## src/rtl/cp0_ctrl_if.sv

```systemverilog
// Pipeline-to-CP0 signal bundle: mfc0/mtc0 port, M-stage exception info, interrupt lines.
interface cp0_ctrl_if;
    logic [4:0]  cp0_addr;
    logic [31:0] cp0_wdata;
    logic        cp0_we;
    logic [31:0] m_pc;
    logic        m_bd;
    logic [4:0]  m_exc_code;
    logic        m_eret;
    logic [5:0]  hw_int;
    logic [31:0] cp0_rdata;
    logic [31:0] epc_out;
    logic        req;

    modport master (
        output cp0_addr, cp0_wdata, cp0_we, m_pc, m_bd, m_exc_code, m_eret, hw_int,
        input  cp0_rdata, epc_out, req
    );

    modport slave (
        input  cp0_addr, cp0_wdata, cp0_we, m_pc, m_bd, m_exc_code, m_eret, hw_int,
        output cp0_rdata, epc_out, req
    );
endinterface

```

## src/rtl/cp0_ctrl.sv

```systemverilog
// Coprocessor 0 for the five-stage core: SR/Cause/EPC/PRId, exception and interrupt
// request generation at M, and mfc0/mtc0 access.
module cp0_ctrl #(
    parameter logic [31:0] PRID_VALUE = 32'h2022_1106
) (
    input  logic         clk,
    input  logic         reset,
    cp0_ctrl_if.slave    bus
);
    localparam logic [4:0] ADDR_SR    = 5'd12;
    localparam logic [4:0] ADDR_CAUSE = 5'd13;
    localparam logic [4:0] ADDR_EPC   = 5'd14;
    localparam logic [4:0] ADDR_PRID  = 5'd15;

    logic [5:0]  sr_im;
    logic        sr_exl;
    logic        sr_ie;
    logic        cause_bd;
    logic [5:0]  cause_ip;
    logic [4:0]  cause_exc;
    logic [29:0] epc_word;

    logic        int_req;
    logic        exc_req;
    logic        req;
    logic [31:0] sr_val;
    logic [31:0] cause_val;
    logic [31:0] epc_val;
    logic [31:0] rdata;
    logic        unused_pc_bits;

    // Interrupts look at the live lines; Cause.IP is only a software-visible snapshot.
    assign int_req = (|(bus.hw_int & sr_im)) & sr_ie & ~sr_exl;
    assign exc_req = (bus.m_exc_code != 5'd0) & ~sr_exl;
    assign req     = (int_req | exc_req) & ~reset;

    always_ff @(posedge clk or posedge reset) begin
        if (reset) begin
            cause_ip <= 6'd0;
        end else begin
            cause_ip <= bus.hw_int;
        end
    end

    always_ff @(posedge clk or posedge reset) begin
        if (reset) begin
            sr_im     <= 6'd0;
            sr_exl    <= 1'b0;
            sr_ie     <= 1'b0;
            cause_bd  <= 1'b0;
            cause_exc <= 5'd0;
            epc_word  <= 30'd0;
        end else if (req) begin
            sr_exl    <= 1'b1;
            cause_bd  <= bus.m_bd;
            cause_exc <= int_req ? 5'd0 : bus.m_exc_code;
            // Delay-slot victims restart at the branch, one word back.
            epc_word  <= bus.m_bd ? (bus.m_pc[31:2] - 30'd1) : bus.m_pc[31:2];
        end else begin
            if (bus.cp0_we && (bus.cp0_addr == ADDR_SR)) begin
                sr_im  <= bus.cp0_wdata[15:10];
                sr_exl <= bus.cp0_wdata[1];
                sr_ie  <= bus.cp0_wdata[0];
            end
            if (bus.cp0_we && (bus.cp0_addr == ADDR_EPC)) begin
                epc_word <= bus.cp0_wdata[31:2];
            end
            // Placed last so eret overrides a same-cycle mtc0 for EXL only.
            if (bus.m_eret) begin
                sr_exl <= 1'b0;
            end
        end
    end

    assign sr_val    = {16'h0, sr_im, 8'h0, sr_exl, sr_ie};
    assign cause_val = {cause_bd, 15'h0, cause_ip, 3'h0, cause_exc, 2'b00};
    assign epc_val   = {epc_word, 2'b00};

    always_comb begin
        rdata = 32'h0;
        case (bus.cp0_addr)
            ADDR_SR:    rdata = sr_val;
            ADDR_CAUSE: rdata = cause_val;
            ADDR_EPC:   rdata = epc_val;
            ADDR_PRID:  rdata = PRID_VALUE;
            default:    rdata = 32'h0;
        endcase
    end

    assign bus.cp0_rdata = rdata;
    assign bus.epc_out   = epc_val;
    assign bus.req       = req;

    assign unused_pc_bits = &{1'b0, bus.m_pc[1:0]};
endmodule

```

## src/flat_wrapper.sv

```systemverilog
// flat-port wrapper written by rule: the top's interface ports become plain ports
module cp0_ctrl_flat 
#(
    parameter logic [31:0] PRID_VALUE = 32'h2022_1106
)
  (clk, reset, bus_cp0_addr, bus_cp0_wdata, bus_cp0_we, bus_m_pc, bus_m_bd, bus_m_exc_code, bus_m_eret, bus_hw_int, bus_cp0_rdata, bus_epc_out, bus_req);
  cp0_ctrl_if bus_i ();
  input  logic clk;
  input  logic reset;
  input wire logic [$bits(bus_i.cp0_addr)-1:0] bus_cp0_addr;
  input wire logic [$bits(bus_i.cp0_wdata)-1:0] bus_cp0_wdata;
  input wire logic [$bits(bus_i.cp0_we)-1:0] bus_cp0_we;
  input wire logic [$bits(bus_i.m_pc)-1:0] bus_m_pc;
  input wire logic [$bits(bus_i.m_bd)-1:0] bus_m_bd;
  input wire logic [$bits(bus_i.m_exc_code)-1:0] bus_m_exc_code;
  input wire logic [$bits(bus_i.m_eret)-1:0] bus_m_eret;
  input wire logic [$bits(bus_i.hw_int)-1:0] bus_hw_int;
  output wire logic [$bits(bus_i.cp0_rdata)-1:0] bus_cp0_rdata;
  output wire logic [$bits(bus_i.epc_out)-1:0] bus_epc_out;
  output wire logic [$bits(bus_i.req)-1:0] bus_req;
  assign bus_i.cp0_addr = bus_cp0_addr;
  assign bus_i.cp0_wdata = bus_cp0_wdata;
  assign bus_i.cp0_we = bus_cp0_we;
  assign bus_i.m_pc = bus_m_pc;
  assign bus_i.m_bd = bus_m_bd;
  assign bus_i.m_exc_code = bus_m_exc_code;
  assign bus_i.m_eret = bus_m_eret;
  assign bus_i.hw_int = bus_hw_int;
  assign bus_cp0_rdata = bus_i.cp0_rdata;
  assign bus_epc_out = bus_i.epc_out;
  assign bus_req = bus_i.req;
  cp0_ctrl #(.PRID_VALUE(PRID_VALUE)) u_core (.clk(clk), .reset(reset), .bus(bus_i));
endmodule
```

## config.mk

```make
export PLATFORM = asap7
export DESIGN_NAME = cp0_ctrl_flat
export DESIGN_NICKNAME = d
export VERILOG_FILES = /design/src/rtl/cp0_ctrl_if.sv /design/src/rtl/cp0_ctrl.sv /design/src/flat_wrapper.sv
export SDC_FILE = /design/constraint.sdc
export NUM_CORES = 1
export LEC_CHECK = 0
export BUFFER_PORTS_ARGS = -buffer_cell BUFx4_ASAP7_75t_R
export CAP_MARGIN = 20
export CORE_MARGIN = 2
export CORE_UTILIZATION = 56
export CORNER = TC
export CTS_CLUSTER_SIZE = 8
export DETAILED_ROUTE_END_ITERATION = 6
export GPL_TIMING_DRIVEN = 0
export PLACE_DENSITY = 0.88
export SLEW_MARGIN = 30
export SYNTH_ARGS = -nofsm -noshare
export SYNTH_HDL_FRONTEND = slang
export SYNTH_SLANG_ARGS = --single-unit
export TNS_END_PERCENT = 5
```

## constraint.sdc

```tcl
# times in ps, capacitances in fF
create_clock -name clk -period 498 [get_ports clk]
set_clock_uncertainty 10 [all_clocks]
set_input_delay 0 -clock clk [delete_from_list [all_inputs] [get_ports clk]]
set_output_delay 0 -clock clk [all_outputs]
set_load 1 [all_outputs]
```

==> results of run 1 <==
worst min-delay path, cell delays in order:
cell and delay, ps:
BUFx2 15, BUFx2 17, BUFx2 17, BUFx4 26, BUFx2 19
per-layer routing:
layer / vias up / share of wire (%)
M1: 2256 / -
M2: 3413 / 24
M3: 938 / 53
M4: 167 / 16
M5: 2 / 7.2
M6: 0 / 0.12
M7: - / 0
registers in the layout (all words and copies together), names as in the netlist:
name and cells:
u_core.cause_bd 1, u_core.cause_exc 5, u_core.cause_ip 6, u_core.epc_word 30, u_core.sr_exl 1, u_core.sr_ie 1, u_core.sr_im 6
cells in the final DEF, fill, tap and decap left out, types with 7 or more instances in the layout:
cell / instances
TIEHIx1: 50
NOR2x1: 11
AO21x1: 21
OAI22x1: 12
NAND2x1: 7
AOI21x1: 8
AND2x2: 37
OA211x2: 10
OR5x1: 11
AND3x1: 19
BUFx2: 207
XNOR2x2: 9
INVx1: 55
OAI21x1: 8
AOI22x1: 9
OA21x2: 32
DFFASRHQNx1: 50
OR4x1: 43
BUFx4: 144
OR3x1: 25
repair_timing:
action / in CTS / in global routing
hold endpoints to repair: 80 / 18
setup endpoints to repair: 0 / 0
hold buffers: 144 / 30
stage by stage:
stage          instance area, um^2  hold WS (ps)  utilization [%]  setup WS (ps)
2_1_floorplan                58.16        -20.38                -          224.9
3_3_place_gp                 74.96         4.293            77.61          160.1
3_5_place_dp                 75.48         4.660            78.16          207.3
4_1_cts                      86.58        -32.81            89.64          166.1
5_1_grt                      88.76       -0.4304            91.91          152.3
6_report                     88.76       -0.3171            91.91          155.0
worst max-delay path by stage:
stage / from / to / depth (start not counted)
after floorplan: reset / u_core.epc_word[29]$_DFFE_PP0P_ / 6
after global placement: reset / u_core.epc_word[29]$_DFFE_PP0P_ / 7
after detailed placement: reset / u_core.epc_word[11]$_DFFE_PP0P_ / 8
after CTS: u_core.sr_exl$_DFFE_PP0P_ / bus_req / 7
after global routing: u_core.sr_exl$_DFFE_PP0P_ / bus_req / 7
final: u_core.sr_exl$_DFFE_PP0P_ / bus_req / 7
power by group through the flow:
| stage | Sequential (mW) | Clock (mW) | Combinational (mW) |
|---|---|---|---|
| detailed placement | 0.208 | 0 | 0.312 |
| floorplan | 0.205 | 0 | 0.196 |
| CTS | 0.203 | 0.0528 | 0.354 |
| global placement | 0.207 | 0 | 0.307 |
| global route | 0.208 | 0.0566 | 0.388 |
| finish | 0.207 | 0.0558 | 0.378 |
kinds of logic (layout without fill, tap and decap cells):
kind of cell,count (synthesis),in the layout,synth area share [%]
xor gates and xnor gates,18,18,5.314
DFF,50,50,33.86
and+or+nand+nor,169,169,28.55
AOI/OAI and AO/OA,113,113,23.68
other,2,52,0.1563
buffers and inverters,85,413,8.440
cell type report:
cell class | count | share of cell area (%)
Buffer | 29 | 2.546
Clock inverter | 2 | 0.1807
Clock buffer | 6 | 0.4928
Sequential cell | 50 | 21.35
Inverter | 56 | 2.776
Timing Repair Buffer | 320 | 31.44
Tap cell | 72 | 2.365
Multi-Input combinational cell | 300 | 36.28
Tie cell | 52 | 2.562
==> qor.csv, run 1 <==
stage,metric,value,unit
power_and_ir_drop,switching power,0.2371,mW
route,WL M2,590,um
final_layout,share of cells above drive strength 1,56.81,%
synthesis,"area leader, netlist",DFFASRHQNx1,
power_and_ir_drop,maximum vdd ir drop,2.849,mV
final_layout,diode count,0,
clock_network,# clock sinks,50,
route,M3 Wirelength,1300,um
synthesis,"top cells by count, synth","INVx1, DFFASRHQNx1, OR4x1, AND2x2, OA21x2",
timing,Setup TNS Final,0,ps
route,vias per cell,7.639,
global_route,number of global-route vias before repair,5943,
route,routed len/inst,2.786,um
route,DR DRC count,0,
timing,final setup violation count,0,
synthesis,post-synth top area share,33.86,%
synthesis,post-synthesis instance area,55.97,um^2
timing,"Period Utilization, post-route",68.88,%
floorplanning,Die Width,14.00,um
place,DP Wirelength,1454,um
worst_setup_path,crit path cell chain,"BUFx2, INVx1, OR3x1, AO31x2, AND2x2, INVx1, BUFx4",
floorplanning,Initial Util,57.96,%
worst_setup_path,RR Startpoint,u_core.sr_exl$_DFFE_PP0P_,
floorplanning,Die Y,14.00,um
global_route,grt total ovfl,0,
clock_network,CTS Buf Count,5,
clock_network,TritonCTS clock tree,built,
clock_network,"Clk Latency, worst-skew pair",61,ps
synthesis,Cells after Synth,437,
worst_setup_path,critical path type,register to primary output,
route,Pre-Repair DR Iteration Count,4,
place,gpl congestion,0.5827,
final_layout,Finished Layout Cells,887,
floorplanning,row count,36,
route,via count,6776,
place,# port buffers,144,
floorplanning,die area,195.9,um^2
timing,Final Hold Viols,1,
timing,fmax,2915,MHz
global_route,maximum number of pins on one net before global-route repair,21,
synthesis,Yosys Warn Count,1,
global_route,GRT Max-Usage Layer,M3,
final_layout,area delta synth->final,58.58,%
timing,Slew headroom,75.18,%
worst_setup_path,Critical Path Fanout Max,8,
global_route,gr usage total,12.89,%
clock_network,Clock Pin Slew Worst Setup and Hold Paths,50,ps
global_route,M3 Usage GRT,29.39,%
worst_setup_path,r2r endpoint,u_core.epc_word[1]$_DFFE_PP0P_,
final_layout,Register Area,18.95,um^2
worst_setup_path,critical path buffer and inverter count,4,
synthesis,library cells used by synthesis,35,
global_route,M2 GRT Util,24.11,%
route,Routed WL,2471,um
worst_setup_path,max incr delay on CP,63,ps
power_and_ir_drop,clock power share,8.7,%
clock_network,htree depth,2,
min_path,Hold Path Depth,5,
global_route,first-pass GRT wire length,3248,um
worst_setup_path,"CP delay by family, top",buffers and inverters,
synthesis,Main synth FF type,DFFASRHQNx1,
clock_network,post-CTS setup buffer count,0,
timing,final slew viol count,0,
route,drt initial violations,161,
place,dpl cells,705,
final_layout,multi-input logic area,32.21,um^2
min_path,Worst Hold Class,input port to register,
status,outcome,"complete, but fails checks",
floorplanning,Core Area,96.58,um^2
final_layout,Fillers,277,
clock_network,root buf cell,BUFx2,
final_layout,Layout Nets,899,
timing,Hold WS,-0.3171,ps
floorplanning,IO Pins,150,
route,M4 wire len,397,um
power_and_ir_drop,switching share of power,36.99,%
power_and_ir_drop,Tot Pwr,0.6411,mW
synthesis,sequential cell area fraction in the yosys report,33.86,%
synthesis,ranking of synthesized cells by area,"DFFASRHQNx1, OR4x1, OA21x2, AND2x2, INVx1",
synthesis,share of synthesized flip-flops with an asynchronous set or reset,100.0,%
status,failing checks,negative hold slack,
worst_setup_path,worst reg-to-reg path cell count,8,
worst_setup_path,Worst Path Required,488,ps
power_and_ir_drop,Seq pwr share,32.4,%
timing,Tmin final,343.0,ps
power_and_ir_drop,Logic pwr share,58.9,%
timing,Worst-Margin Slew,79.42,ps
timing,RSZ-0062 raised after global routing,false,
power_and_ir_drop,Pwr Density,7222,nW/um^2
worst_setup_path,CP arrival,333,ps
global_route,M4 usage,3.843,%
worst_setup_path,"reg-to-reg slack, setup",164,ps
power_and_ir_drop,internal power,0.4039,mW
synthesis,syn_area_per_cell,0.1281,um^2
clock_network,post-cts resize count,0,
worst_setup_path,CP dominant cell by count,INVx1,
synthesis,post-synthesis register bit count,50,
route,Routed Antenna Nets,0,
min_path,hold wc startpoint,bus_hw_int[2],
clock_network,Clock Path Buffers,2,
job,Max Cap Viol,0,
worst_setup_path,CP endpoint kind,primary output,
min_path,hold endpoint,u_core.cause_ip[2]$_DFF_PP0_,
synthesis,most frequent cell after synthesis,INVx1,
worst_setup_path,crit path launch type,register,
power_and_ir_drop,Pleak,76.36,nW
worst_setup_path,slowest CP cell,DFFASRHQNx1,
(Power assumes the default switching activity.)
==> run 2, diff against run 1 <==
Settings changed: CORE_UTILIZATION 56 to 52, PLACE_DENSITY 0.88 to 0.82.
Clock period 498 ps to 360 ps, I/O delays scaled along.
==> qor.csv, run 2 (synthesized netlist as in run 1, its figures left out) <==
stage,metric,value,unit,change
route,drt initial violations,95,,was 161
final_layout,area delta synth->final,60.22,%,was 58.58%
clock_network,hold buffer count at CTS,145,,was 144
timing,fmax,2866,MHz,
final_layout,Biggest register,u_core.epc_word,,unchanged
clock_network,Clock Pin Slew Worst Setup and Hold Paths,46,ps,was 50 ps
route,vias per cell,7.000,,was 7.639
floorplanning,Core Area,103.0,um^2,was 96.58 um^2
worst_setup_path,Critical Path Fanout Max,8,,unchanged
final_layout,share of cells above drive strength 1,57.49,%,was 56.81%
floorplanning,IO Pins,150,,unchanged
clock_network,post-CTS setup buffer count,0,,unchanged
final_layout,diode count,0,,unchanged
clock_network,# clock sinks,50,,unchanged
worst_setup_path,"reg-to-reg slack, setup",17,ps,was 164 ps
final_layout,fin util,87.04,%,was 91.91%
place,DP Wirelength,1453,um,was 1454 um
floorplanning,Die Width,14.37,um,was 14.00 um
worst_setup_path,critical path type,register to primary output,,unchanged
power_and_ir_drop,Pwr Density,9680,nW/um^2,was 7222 nW/um^2
route,Routed WL,2094,um,was 2471 um
timing,RSZ-0062 raised after global routing,false,,unchanged
final_layout,Largest register FFs,30,,unchanged
min_path,Worst Hold Class,input port to register,,unchanged
global_route,gr usage total,11.07,%,was 12.89%
floorplanning,die area,206.6,um^2,was 195.9 um^2
final_layout,"commonest non-fill, non-tap cells in the layout","BUFx2, BUFx4, INVx1",,unchanged
final_layout,Layout Nets,912,,was 899
clock_network,CTS Buf Count,5,,unchanged
worst_setup_path,Worst Path Required,350,ps,was 488 ps
route,DR DRC count,0,,unchanged
final_layout,Largest regs,"u_core.epc_word x30, u_core.cause_ip x6, u_core.sr_im x6",,unchanged
worst_setup_path,crit path launch type,register,,unchanged
global_route,number of global-route vias before repair,5599,,was 5943
worst_setup_path,CP arrival,339,ps,was 333 ps
timing,final slew viol count,0,,unchanged
timing,"Period Utilization, post-route",96.93,%,
clock_network,TritonCTS clock tree,built,,unchanged
clock_network,Clock Path Buffers,2,,unchanged
route,via count,6314,,was 6776
power_and_ir_drop,Pleak,77.14,nW,was 76.36 nW
floorplanning,Die Y,14.37,um,was 14.00 um
timing,Setup TNS Final,0,ps,unchanged
route,Routed Antenna Nets,0,,unchanged
route,Pre-Repair DR Iteration Count,4,,unchanged
clock_network,post-cts resize count,0,,unchanged
global_route,first-pass GRT wire length,2971,um,was 3248 um
job,Max Cap Viol,0,,unchanged
place,# port buffers,144,,unchanged
place,gpl congestion,0.5955,,was 0.5827
floorplanning,Initial Util,54.32,%,was 57.96%
global_route,maximum number of pins on one net before global-route repair,19,,was 21
status,outcome,completed,,"was complete, but fails checks"
timing,Worst-Margin Slew,75.77,ps,was 79.42 ps
timing,Tmin final,349.0,ps,
global_route,grt total ovfl,0,,unchanged
timing,Slew headroom,76.32,%,was 75.18%
power_and_ir_drop,maximum vdd ir drop,5.138,mV,was 2.849 mV
clock_network,"Clk Latency, worst-skew pair",60,ps,was 61 ps
clock_network,htree depth,2,,unchanged
timing,final setup violation count,0,,unchanged
floorplanning,row count,37,,was 36
worst_setup_path,CP endpoint kind,primary output,,unchanged
final_layout,"commonest non-fill, non-tap cell in the layout",BUFx2,,unchanged
route,routed len/inst,2.322,um,was 2.786 um
clock_network,root buf cell,BUFx2,,unchanged
timing,Final Hold Viols,0,,was 1
==> run 2: changes by cell type in the layout (fill, tap and decap cells not counted), sizes merged <==
cell,change
BUF,+13
==> run 2: report_power, final <==
part / switching (mW) / internal [mW] / leakage, nW
Sequential: 0.0325 / 0.251 / 9.13
Clock: 0.0541 / 0.0195 / 0.588
Combinational: 0.219 / 0.292 / 67.4
Total: 0.306 / 0.562 / 77.1
==> run 2: final timing paths <==
path / startpoint / to / cells after the start
max in group asynchronous: reset / u_core.epc_word[11]$_DFFE_PP0P_ / 7
hold / removal: bus_cp0_wdata[31] / u_core.epc_word[29]$_DFFE_PP0P_ / 6
setup reg to reg: u_core.sr_exl$_DFFE_PP0P_ / u_core.sr_exl$_DFFE_PP0P_ / 10
hold reg to reg: u_core.cause_exc[0]$_DFFE_PP0P_ / u_core.cause_exc[0]$_DFFE_PP0P_ / 2
min in group asynchronous: reset / u_core.sr_im[2]$_DFFE_PP0P_ / 6
setup / recovery: u_core.sr_exl$_DFFE_PP0P_ / bus_req / 7
==> run 2: stage by stage <==
| step | setup WS (ps) | cells | hold WS, ps | area [um^2] | power, mW |
|---|---|---|---|---|---|
| floorplan | 86.93 | 487 | -20.38 | 58.16 | 0.5549 |
| global placement | 19.09 | 705 | 4.343 | 75.01 | 0.7117 |
| detailed placement | 53.49 | 707 | 4.426 | 75.45 | 0.7177 |
| CTS | 24.80 | 860 | -34.78 | 86.62 | 0.8451 |
| global route | 1.409 | 902 | 0.4825 | 89.68 | 0.8940 |
| finish | 11.04 | 902 | 3.586 | 89.68 | 0.8681 |
==> run 2: area by class of cell <==
cell class | instances | area [um^2]
Timing Repair Buffer | 333 | 28.77
Tap cell | 74 | 2.158
Tie cell | 52 | 2.274
Buffer | 29 | 2.260
Clock inverter | 2 | 0.1604
Fill cell | 412 | 13.36
Clock buffer | 6 | 0.4374
Inverter | 56 | 2.464
Multi-Input combinational cell | 300 | 32.21
Sequential cell | 50 | 18.95
==> run 2: critical path, cell delays in order, from the launching register on <==
cell and delay, ps:
DFFASRHQNx1 63, BUFx2 33, INVx1 14, OR3x1 35, AO31x2 33, AND2x2 30, INVx1 30, BUFx4 37
==> run 2: per-layer routing <==
metal  global-route usage [%]  routed length [um]  vias to the layer above
M1                          -                   -                     2283
M3                      23.44                1076                      657
M7                          0                   0                        -
M4                      3.732                 289                      125
M2                      21.73                 587                     3245
M5                      4.973                 141                        2
M6                          0                   0                        2
==> run 3, diff against run 2 <==
Settings changed: SETUP_SLACK_MARGIN set to 20.0.
==> qor.csv, run 3 (synthesized netlist as in run 1, its figures left out) <==
stage,metric,value,unit,change
status,outcome,completed,,unchanged
worst_setup_path,crit path cell chain,"BUFx2, INVx1, OR3x1, AO31x2, AND2x2, BUFx2, OA21x2, BUFx2",,"was BUFx2, INVx1, OR3x1, AO31x2, AND2x2, INVx1, BUFx4"
route,DR DRC count,0,,unchanged
clock_network,TritonCTS clock tree,built,,unchanged
global_route,maximum number of pins on one net before global-route repair,19,,unchanged
worst_setup_path,CP dominant cell by count,BUFx2,,was INVx1
clock_network,Clock Pin Slew Worst Setup and Hold Paths,47,ps,was 46 ps
power_and_ir_drop,maximum vdd ir drop,4.647,mV,was 5.138 mV
job,Max Cap Viol,0,,unchanged
timing,RSZ-0062 raised after global routing,false,,unchanged
floorplanning,row count,37,,unchanged
floorplanning,Initial Util,54.32,%,unchanged
timing,final setup margin,31.10,ps,was 11.04 ps
worst_setup_path,Worst Path Required,395,ps,was 350 ps
final_layout,"commonest non-fill, non-tap cell in the layout",BUFx2,,unchanged
timing,final setup violation count,0,,unchanged
global_route,gr usage total,11.07,%,unchanged
clock_network,root buf cell,BUFx2,,unchanged
clock_network,Clock Path Buffers,2,,unchanged
global_route,grt total ovfl,0,,unchanged
route,via count,6321,,was 6314
final_layout,Layout Nets,912,,unchanged
worst_setup_path,CP arrival,364,ps,was 339 ps
min_path,Worst Hold Class,input port to register,,unchanged
place,DP Worst Slack,53.49,ps,unchanged
final_layout,"commonest non-fill, non-tap cells in the layout","BUFx2, BUFx4, INVx1",,unchanged
final_layout,Largest register FFs,30,,unchanged
timing,Slew headroom,76.01,%,was 76.32%
clock_network,# clock sinks,50,,unchanged
timing,Final Hold Viols,0,,unchanged
route,Routed Antenna Nets,0,,unchanged
final_layout,area delta synth->final,60.25,%,was 60.22%
place,# port buffers,144,,unchanged
clock_network,CTS Buf Count,5,,unchanged
route,vias per cell,7.008,,was 7.000
worst_setup_path,CP endpoint kind,register,,was primary output
timing,Hold WS,4.188,ps,was 3.586 ps
worst_setup_path,worst reg-to-reg path cell count,8,,was 10
timing,Setup TNS Final,0,ps,unchanged
route,routed len/inst,2.347,um,was 2.322 um
clock_network,htree depth,2,,unchanged
place,DP Wirelength,1453,um,unchanged
timing,Worst-Margin Slew,76.76,ps,was 75.77 ps
clock_network,post-CTS setup buffer count,0,,unchanged
floorplanning,Die Width,14.37,um,unchanged
final_layout,share of cells above drive strength 1,57.61,%,was 57.49%
clock_network,"Clk Latency, worst-skew pair",60,ps,about the same
worst_setup_path,crit path launch type,register,,unchanged
timing,fmax,3040,MHz,was 2866 MHz
power_and_ir_drop,Pleak,77.17,nW,was 77.14 nW
route,Routed WL,2117,um,was 2094 um
final_layout,fin util,87.05,%,was 87.04%
final_layout,design area,89.70,um^2,was 89.68 um^2
place,gpl congestion,0.5955,,unchanged
timing,Tmin final,328.9,ps,was 349.0 ps
final_layout,Largest regs,"u_core.epc_word x30, u_core.cause_ip x6, u_core.sr_im x6",,unchanged
global_route,number of global-route vias before repair,5599,,unchanged
place,placed cell area,75.45,um^2,unchanged
timing,"Period Utilization, post-route",91.36,%,was 96.93%
floorplanning,Die Y,14.37,um,unchanged
worst_setup_path,Critical Path Fanout Max,10,,was 8
global_route,first-pass GRT wire length,2971,um,unchanged
final_layout,Biggest register,u_core.epc_word,,unchanged
power_and_ir_drop,Pwr Density,9679,nW/um^2,was 9680 nW/um^2
timing,final slew viol count,0,,unchanged
worst_setup_path,max incr delay on CP,63,ps,about the same
floorplanning,IO Pins,150,,unchanged
final_layout,diode count,0,,unchanged
min_path,Hold Path Depth,6,,unchanged
route,drt initial violations,110,,was 95
worst_setup_path,slowest CP cell,DFFASRHQNx1,,unchanged
worst_setup_path,"reg-to-reg slack, setup",31,ps,was 17 ps
floorplanning,Core Area,103.0,um^2,unchanged
worst_setup_path,critical path type,register to register,,was register to primary output
floorplanning,die area,206.6,um^2,unchanged
route,Pre-Repair DR Iteration Count,3,,was 4
## run 3: report_power, final
part	total, mW	leakage [nW]	switching, mW	internal, mW
combinational	0.511	67.4	0.219	0.291
clock	0.0738	0.588	0.0543	0.0195
sequential	0.284	9.13	0.0329	0.251
## run 3: critical path: cells and delay by family, from the launching register on
family | cells | cell delay [ps]
buffers and inverters | 4 | 112
AOI/OAI and AO/OA | 2 | 72
DFF | 1 | 63
and+or+nand+nor | 2 | 54
## run 3: layout make-up
cell class,instances,area [um^2]
multi-input combinational,300,32.21
timing repair buffer,333,28.77
sequential,50,18.95
fill,412,13.34
inverter,56,2.479
tie,52,2.274
buffer,29,2.260
tap,74,2.158
clock buffer,6,0.4374
clock inverter,2,0.1604
## run 3: path summary, 6_finish.rpt
| check | startpoint | end |
|---|---|---|
| max | u_core.sr_exl$_DFFE_PP0P_ | u_core.epc_word[9]$_DFFE_PP0P_ |
| min | bus_cp0_wdata[31] | u_core.epc_word[29]$_DFFE_PP0P_ |
| max reg2reg | u_core.sr_exl$_DFFE_PP0P_ | u_core.epc_word[9]$_DFFE_PP0P_ |
| min reg2reg | u_core.cause_exc[4]$_DFFE_PP0P_ | u_core.cause_exc[4]$_DFFE_PP0P_ |
| max in group asynchronous | reset | u_core.epc_word[28]$_DFFE_PP0P_ |
| min in group asynchronous | reset | u_core.sr_im[2]$_DFFE_PP0P_ |
## run 3: metal layers
metal / vias up / routed length, um / track usage, %
M1: 2283 / - / -
M2: 3248 / 595 / 21.73
M3: 656 / 1079 / 23.44
M4: 130 / 296 / 3.732
M5: 2 / 145 / 4.973
M6: 2 / 0 / 0
M7: - / 0 / 0
## run 3: through the flow
stage               cells  power (mW)
CTS                   860      0.8451
global placement      705      0.7117
global route          902      0.8941
floorplan             487      0.5549
finish                902      0.8682
detailed placement    707      0.7177
## run 3: repair_timing
item                                   in CTS  in global routing
hold buffers                              145                 42
setup endpoints to repair                   0                  1
endpoints found under the hold margin      68                 24
resized for setup                           0                  1
